`config.mk`:
```
export PLATFORM = asap7
export DESIGN_NAME = mem_port_arbiter
export DESIGN_NICKNAME = d
export VERILOG_FILES = /design/src/rtl/mem_port_arbiter.sv
export SDC_FILE = /design/constraint.sdc
export NUM_CORES = 1
export LEC_CHECK = 0
export BUFFER_PORTS_ARGS = -buffer_cell BUFx3_ASAP7_75t_R
export CELL_PAD_IN_SITES_DETAIL_PLACEMENT = 1
export CELL_PAD_IN_SITES_GLOBAL_PLACEMENT = 1
export CORE_MARGIN = 1
export CORE_UTILIZATION = 22
export CORNER = TC
export DETAILED_ROUTE_END_ITERATION = 10
export GPL_TIMING_DRIVEN = 0
export PLACE_DENSITY_LB_ADDON = 0.1
export SYNTH_ARGS = -nofsm -noshare
export SYNTH_HDL_FRONTEND = slang
export SYNTH_SLANG_ARGS = --single-unit
```
`constraint.sdc`:
```
# times in ps, capacitances in fF
create_clock -name clk -period 260 [get_ports clk]
set_clock_uncertainty 15 [all_clocks]
set_input_delay 0 -clock clk [delete_from_list [all_inputs] [get_ports clk]]
set_output_delay 0 -clock clk [all_outputs]
set_load 0.5 [all_outputs]
```
`src/rtl/mem_port_arbiter.sv`:
```
// Two-port arbiter for the shared synchronous memory port: port 0 has fixed priority,
// port 1 is guaranteed a grant after STARVE_LIMIT denied cycles. Read data returns one cycle later.
module mem_port_arbiter #(
   parameter int AWIDTH       = 14,
   parameter int STARVE_LIMIT = 8
) (
   input  logic              clk,
   input  logic              rst,
   input  logic              p0_valid,
   output logic              p0_ready,
   input  logic              p0_write,
   input  logic [3:0]        p0_wmask,
   input  logic [31:0]       p0_wdata,
   input  logic              p0_wgrubby,
   input  logic [AWIDTH-1:0] p0_addr,
   output logic [31:0]       p0_rdata,
   output logic              p0_rgrubby,
   output logic              p0_rvalid,
   input  logic              p1_valid,
   output logic              p1_ready,
   input  logic              p1_write,
   input  logic [3:0]        p1_wmask,
   input  logic [31:0]       p1_wdata,
   input  logic              p1_wgrubby,
   input  logic [AWIDTH-1:0] p1_addr,
   output logic [31:0]       p1_rdata,
   output logic              p1_rgrubby,
   output logic              p1_rvalid,
   output logic              mem_valid,
   output logic              mem_write,
   output logic [3:0]        mem_wmask,
   output logic [31:0]       mem_wdata,
   output logic              mem_wgrubby,
   output logic [AWIDTH-1:0] mem_addr,
   input  logic [31:0]       mem_rdata,
   input  logic              mem_rgrubby
);

   localparam int CW = $clog2(STARVE_LIMIT + 1);

   typedef enum logic [1:0] {
      OWNER_NONE = 2'd0,
      OWNER_P0   = 2'd1,
      OWNER_P1   = 2'd2
   } owner_t;

   owner_t        owner_reg, owner_next;
   logic [CW-1:0] starve_cnt_reg, starve_cnt_next;
   logic          force1, grant0, grant1;
   logic [1:0]    rvalid_vec;

   assign force1 = (starve_cnt_reg == CW'(STARVE_LIMIT));
   assign grant0 = p0_valid & ~force1 & ~rst;
   assign grant1 = p1_valid & (~p0_valid | force1) & ~rst;

   assign p0_ready = grant0;
   assign p1_ready = grant1;

   always_comb begin
      mem_valid   = grant0 | grant1;
      mem_write   = 1'b0;
      mem_wmask   = '0;
      mem_wdata   = '0;
      mem_wgrubby = 1'b0;
      mem_addr    = '0;
      if (grant0) begin
         mem_write   = p0_write;
         mem_wmask   = p0_wmask;
         mem_wdata   = p0_wdata;
         mem_wgrubby = p0_wgrubby;
         mem_addr    = p0_addr;
      end else if (grant1) begin
         mem_write   = p1_write;
         mem_wmask   = p1_wmask;
         mem_wdata   = p1_wdata;
         mem_wgrubby = p1_wgrubby;
         mem_addr    = p1_addr;
      end
   end

   // Saturates at STARVE_LIMIT; reaching it forces the next grant to port 1.
   always_comb begin
      starve_cnt_next = starve_cnt_reg;
      if (!p1_valid || grant1)
         starve_cnt_next = '0;
      else if (!force1)
         starve_cnt_next = starve_cnt_reg + 1'b1;
   end

   always_comb begin
      owner_next = OWNER_NONE;
      if (grant0 && !p0_write)
         owner_next = OWNER_P0;
      else if (grant1 && !p1_write)
         owner_next = OWNER_P1;
   end

   always_ff @(posedge clk or posedge rst) begin
      if (rst) begin
         owner_reg      <= OWNER_NONE;
         starve_cnt_reg <= '0;
      end else begin
         owner_reg      <= owner_next;
         starve_cnt_reg <= starve_cnt_next;
      end
   end

   genvar gi;
   generate
      for (gi = 0; gi < 2; gi++) begin : g_ret
         assign rvalid_vec[gi] = (owner_reg == ((gi == 0) ? OWNER_P0 : OWNER_P1));
      end
   endgenerate

   // Data is broadcast to both ports; only rvalid names the owner.
   assign p0_rvalid  = rvalid_vec[0];
   assign p1_rvalid  = rvalid_vec[1];
   assign p0_rdata   = rst ? '0 : mem_rdata;
   assign p1_rdata   = rst ? '0 : mem_rdata;
   assign p0_rgrubby = mem_rgrubby & ~rst;
   assign p1_rgrubby = mem_rgrubby & ~rst;

endmodule

```
==> results of run 1 <==
-- power by group through the flow --
stage	logic [mW]	clock network, mW	registers, mW
floorplan	0.0787	0	0.0197
global placement	0.182	0	0.0198
detailed placement	0.184	0	0.0198
CTS	0.196	0.0306	0.0193
global route	0.213	0.0328	0.0188
finish	0.203	0.0306	0.0188
-- cells by family (layout without fill, tap and decap cells) --
logic type                Yosys count  after routing  synth area share
and+or+nand+nor                   204            204             0.669
buffers and inverters              66            368             0.199
AOI/OAI and AO/OA                   6              8            0.0331
DFF                                 6              6            0.0847
xor gates and xnor gates            2              2            0.0120
other                               1              6           0.00163
-- through the flow --
stage          std cells  hold slack [ps]   util  area [µm²]  setup slack [ps]
2_1_floorplan        290            -9.05      -        27.1              20.9
3_3_place_gp         633             8.25  0.440        52.4              1.09
3_5_place_dp         633             8.73  0.440        52.4             -2.14
4_1_cts              663             2.68  0.466        55.4             -41.3
5_1_grt              674             4.35  0.481        57.2             -44.3
6_report             674             3.98  0.481        57.2             -35.4
-- per-layer routing --
metal  wire, µm  up-vias  track usage
M2          452     1822        0.172
M1            -     1525            -
M6            0        0            0
M5          135        0       0.0502
M7            0        -            0
M4          220      130       0.0669
M3          538      325        0.156
-- worst min path at each step --
stage                        endpoint  slack (ps)  cells past startpoint
global route        starve_cnt_reg[3]           4                      3
floorplan                owner_reg[1]          -9                      2
detailed placement       owner_reg[1]           9                      3
finish              starve_cnt_reg[3]           4                      3
CTS                 starve_cnt_reg[3]           3                      3
global placement         owner_reg[1]           8                      3
-- tightest hold or removal path: stages --
cell     delay [ps]
BUFx3            17
OA21x2           25
OA211x2          34
-- synth_stat cells --
library cell,n
OR3x1,3
TIEHIx1,1
BUFx8,1
NOR2x1,1
OAI21x1,1
INVx1,7
AND2x2,37
OR2x2,52
OA211x2,1
AO31x2,1
OA21x2,2
BUFx6f,7
AND2x4,2
BUFx2,40
INVx2,1
NAND2x1,2
OA31x2,1
AND3x1,107
BUFx3,10
XNOR2x2,1
DFFASRHQNx1,6
XOR2x2,1
-- area by class of cell --
type / count / area share
Timing Repair Buffer: 299 / 0.463
Multi-Input combinational cell: 214 / 0.345
Buffer: 58 / 0.0944
Tap cell: 80 / 0.0408
Sequential cell: 6 / 0.0398
Inverter: 8 / 0.00663
Clock buffer: 3 / 0.00536
Tie cell: 6 / 0.00459
-- timing repair --
item,4_1_cts,5_1_grt
setup buffers,9,7
cloned,6,4
hold buffers,12,0
pin swaps,18,6
resized for setup,10,22
hold endpoints to repair,6,0
endpoints found under the setup margin,55,56
==> results.sh, run 1 <==
export IMPL_cts_buffer_depth=2
export IMPL_cpPeakStageDelay_ps=59
export IMPL_numPortBuffers=263
export IMPL_hold_class="input port to register"
export IMPL_core_area_um2=119
export IMPL_overflow=0
export IMPL_htree_num_levels=1
export IMPL_critPathTopFamily="buffers and inverters"
export IMPL_synth_avg_cell_area_um2=0.0942
export IMPL_largest_register_ff_count=4
export IMPL_ys_seq_area_frac=0.0847
export IMPL_ir_drop_v=0.00177
export IMPL_timing_final_ws_setup_ps=-35.4
export IMPL_antenna_left=0
export IMPL_yosys_warnings=1
export IMPL_status="finished with violations"
export IMPL_pwr_share_seq=0.074
export IMPL_ys_ff_latch=6
export IMPL_syn2layout_area_growth_pct=113
export IMPL_synthesis_area_um2=26.8
export IMPL_final_common_cell="BUFx3"
export IMPL_p_sw_uw=74.2
export IMPL_end_kind="output port"
export IMPL_route_vias_total=3802
export IMPL_clkSinkCount=6
export IMPL_finalCritPeriodShare=1.14
export IMPL_r2r_slack_ps=-0.7
export IMPL_crit_cells=8
export IMPL_slowest_stage="DFFASRHQNx1"
export IMPL_via_per_inst=5.64
export IMPL_globalplace_congestion=0.586
export IMPL_synth_top_area_frac=0.349
export IMPL_worst_r2r_cell_count=8
export IMPL_dieHeight_um=13.0
export IMPL_n_antenna_cell=0
export IMPL_grt_max_degree=16
export IMPL_layout_min_cycle_time_ps=295
export IMPL_grtUsageTotal=0.0892
export IMPL_fmax_mhz=3390
export IMPL_grt_pass1_wl_um=1940
export IMPL_worstMarginPinSlew_ps=56.4
export IMPL_critPathMaxFanout=6
export IMPL_finalHoldViolCount=0
export IMPL_initialDrtViolationCount=52
export IMPL_hp_start="p0_valid"
export IMPL_reg2reg_to="owner_reg[0]"
export IMPL_initial_core_util=0.226
export IMPL_remaining_drc_errors=0
export IMPL_drv_cap=0
export IMPL_fp_row_count=40
export IMPL_synth_area_top_cells="AND3x1 (35%), OR2x2 (17%), AND2x2 (12%)"
export IMPL_path_buf_inv=4
export IMPL_yosysTopAreaCell="AND3x1"
export IMPL_p_leak_nw=63.3
export IMPL_p_clk_frac=0.122
export IMPL_p_int_uw=178
export IMPL_cp_cell_sequence="BUFx3 -> AND2x4 -> AO31x2 -> BUFx6f -> BUFx4f -> AND3x1 -> OR2x2 -> BUFx3"
export IMPL_clk_pin_slew_ps=11
export IMPL_hpwl_um=1090
export IMPL_worstPathArrival_ps=280
export IMPL_combinationalPowerShare=0.804
export IMPL_drive_gt1_frac=0.779
export IMPL_multi_input_area_um2=19.7
export IMPL_post_drt_wl_per_cell_um=2.00
export IMPL_dieArea_um2=170
export IMPL_cp_endpoint="mem_wdata[15]"
export IMPL_die_w_um=13.0
export IMPL_rr_startpoint="starve_cnt_reg[1]"
export IMPL_nets=737
export IMPL_grt_pass1_vias=3980
export IMPL_cp_required_ps=245
export IMPL_dr_pass1_iters=4
export IMPL_fill_cells=995
export IMPL_slew_headroom=0.824
export IMPL_tns_ps=-1704
export IMPL_maxSlewViolCount=0
export IMPL_crit_path_frequent_cell="BUFx3"
export IMPL_swShare=0.294
export IMPL_synth_cells=285
export IMPL_cts_tree="built"
export IMPL_numCtsBuffers=3
export IMPL_power_density_nw_per_um2=4410
export IMPL_final_cell_mix="BUFx3 (282), AND3x1 (107), BUFx2 (52), OR2x2 (52), AND2x2 (36)"
export IMPL_io_pins=264
export IMPL_setup_violations=56
export IMPL_wl_um=1350
export IMPL_cts_root_buf="BUFx4"
export IMPL_start_kind="register"
export IMPL_rsz0062_at_grt="true"
export IMPL_clk_insertion_delay_late_ps=45
export IMPL_p_total_uw=252
export IMPL_critPathKind="register to output port"
export IMPL_seqCellArea_um2=2.27
export IMPL_violations="negative setup slack"
export IMPL_crit_start="starve_cnt_reg[1]"
export IMPL_synth_cell_types=22
No activity file was read; power rests on OpenSTA's default activity.
==> run 2, diff against run 1 <==
--- a/config.mk
+++ b/config.mk
@@ -14,6 +14,7 @@
 export DETAILED_ROUTE_END_ITERATION = 10
 export GPL_TIMING_DRIVEN = 0
 export PLACE_DENSITY_LB_ADDON = 0.1
+export SETUP_SLACK_MARGIN = 15.0
 export SYNTH_ARGS = -nofsm -noshare
 export SYNTH_HDL_FRONTEND = slang
 export SYNTH_SLANG_ARGS = --single-unit
==> run 2 against run 1 <==
  * Critical path type unchanged
  * Largest cell class unchanged
  * Sequential power is essentially flat
  * Global-route usage is the same
  * Clock-buffer cell count is the same
  * Design area is the same
  * Fmax is essentially flat
  * Clock power is essentially flat
  * Sequential share of layout area is the same
  * Largest power group unchanged
  * Hold slack is the same
  * The run still ends with negative setup slack unresolved
  * Combinational power is essentially flat
==> results.sh, run 2 (synthesis gave the netlist of run 1 again) <==
export IMPL_start_kind="register"
export IMPL_via_per_inst=5.64
export IMPL_end_kind="output port"
export IMPL_cpPeakStageDelay_ps=59
export IMPL_status="finished with violations"
export IMPL_syn2layout_area_growth_pct=113
export IMPL_die_w_um=13.0
export IMPL_tns_ps=-1704
export IMPL_fin_area_um2=57.2
export IMPL_post_route_util=0.481
export IMPL_cts_buffer_depth=2
export IMPL_ir_drop_v=0.00177
export IMPL_clkSinkCount=6
export IMPL_post_drt_wl_per_cell_um=2.00
export IMPL_fmax_mhz=3390
export IMPL_overflow=0
export IMPL_initialDrtViolationCount=52
export IMPL_crit_path_frequent_cell="BUFx3"
export IMPL_htree_num_levels=1
export IMPL_initial_core_util=0.226
export IMPL_layout_min_cycle_time_ps=295
export IMPL_cp_cell_sequence="BUFx3 -> AND2x4 -> AO31x2 -> BUFx6f -> BUFx4f -> AND3x1 -> OR2x2 -> BUFx3"
export IMPL_grt_pass1_vias=3980
export IMPL_m4_length_um=220
export IMPL_final_cell_mix="BUFx3 (282), AND3x1 (107), BUFx2 (52), OR2x2 (52), AND2x2 (36)"
export IMPL_drive_gt1_frac=0.779
export IMPL_largest_register_ff_count=4
export IMPL_drv_cap=0
export IMPL_rsz0062_at_grt="true"
export IMPL_finalCritPeriodShare=1.14
export IMPL_critPathKind="register to output port"
export IMPL_maxSlewViolCount=0
export IMPL_final_common_cell="BUFx3"
export IMPL_p_leak_nw=63.3
export IMPL_dr_pass1_iters=4
export IMPL_nets=737
export IMPL_critPathMaxFanout=6
export IMPL_finalHoldViolCount=0
export IMPL_cts_root_buf="BUFx4"
export IMPL_route_vias_total=3800
export IMPL_cp_required_ps=245
export IMPL_clk_pin_slew_ps=11
export IMPL_violations="negative setup slack"
export IMPL_core_area_um2=119
export IMPL_fp_row_count=40
export IMPL_worstMarginPinSlew_ps=56.5
export IMPL_clk_insertion_delay_late_ps=45
export IMPL_dp_slack_ps=-2.14
export IMPL_remaining_drc_errors=0
export IMPL_slew_headroom=0.823
export IMPL_top_layer="M5"
export IMPL_antenna_left=0
export IMPL_io_pins=264
export IMPL_hpwl_um=1090
export IMPL_wl_um=1350
export IMPL_place_area_um2=52.4
export IMPL_setup_violations=56
export IMPL_fill_cells=995
export IMPL_grtUsageTotal=0.0892
export IMPL_numPortBuffers=263
export IMPL_worstPathArrival_ps=280
export IMPL_globalplace_congestion=0.586
export IMPL_cts_tree="built"
export IMPL_dieHeight_um=13.0
export IMPL_wl_m3_um=538
export IMPL_slowest_stage="DFFASRHQNx1"
export IMPL_power_density_nw_per_um2=4410
export IMPL_wl_m2_um=452
export IMPL_numCtsBuffers=3
export IMPL_dieArea_um2=170
export IMPL_n_antenna_cell=0
export IMPL_p_total_uw=252
export IMPL_hold_class="input port to register"
export IMPL_grt_pass1_wl_um=1940
export IMPL_grt_max_degree=16
export IMPL_timing_final_ws_setup_ps=-35.4
[run 2: cell counts in the layout (fill, tap and decap cells not counted)]
Identical to the previous run, type by type.
[run 2: path summary, 6_finish.rpt]
check / startpoint / endpoint / slack (ps) / cells after the start
min reg2reg: starve_cnt_reg[0] / starve_cnt_reg[0] / 67 / 2
max in group asynchronous: rst / starve_cnt_reg[1] / 160 / 6
max reg2reg: starve_cnt_reg[1] / owner_reg[0] / -0.7 / 8
max: starve_cnt_reg[1] / mem_wdata[15] / -35 / 8
min in group asynchronous: rst / owner_reg[0] / 45 / 6
min: p0_valid / starve_cnt_reg[3] / 4 / 3
[run 2: metrics by stage]
stage                     hold slack (ps)  cells
after floorplan                     -9.05    290
after detailed placement             8.73    633
after CTS                            2.68    663
final                                3.98    674
after global routing                 4.35    674
after global placement               8.25    633
[run 2: per-layer routing]
metal	track usage	up-vias
M4	0.0669	130
M3	0.156	325
M7	0	-
M6	0	0
M2	0.172	1820
M5	0.0502	0
M1	-	1525
[run 2: area by class of cell]
class                      instances  area (µm²)  share of cell area
inverter                           8       0.379             0.00663
buffer                            58        5.39              0.0944
sequential                         6        2.27              0.0398
tie                                6       0.262             0.00459
tap                               80        2.33              0.0408
timing repair buffer             299        26.5               0.463
clock buffer                       3       0.306             0.00536
multi-input combinational        214        19.7               0.345
[run 2: report_power, final]
group | leakage, nW | internal, mW | switching (mW)
logic | 62.0 | 0.139 | 0.0635
registers | 0.893 | 0.0182 | 0.000589
clock network | 0.358 | 0.0205 | 0.0101
total | 63.3 | 0.178 | 0.0741
[run 2: critical path, delay by kind of cell, from the launching register on]
| kind | cells | cell delay [ps] |
|---|---|---|
| flip-flops | 1 | 59 |
| AO/OA/AOI/OAI | 1 | 25 |
| buffers and inverters | 4 | 84 |
| AND/OR/NAND/NOR | 3 | 64 |
[run 2: what timing repair did]
action	4_1_cts	5_1_grt
pin swaps	18	7
setup buffers	9	7
cloned	6	4
endpoints found under the hold margin	6	0
resized for setup	10	22
hold buffers	12	0
setup endpoints to repair	57	57
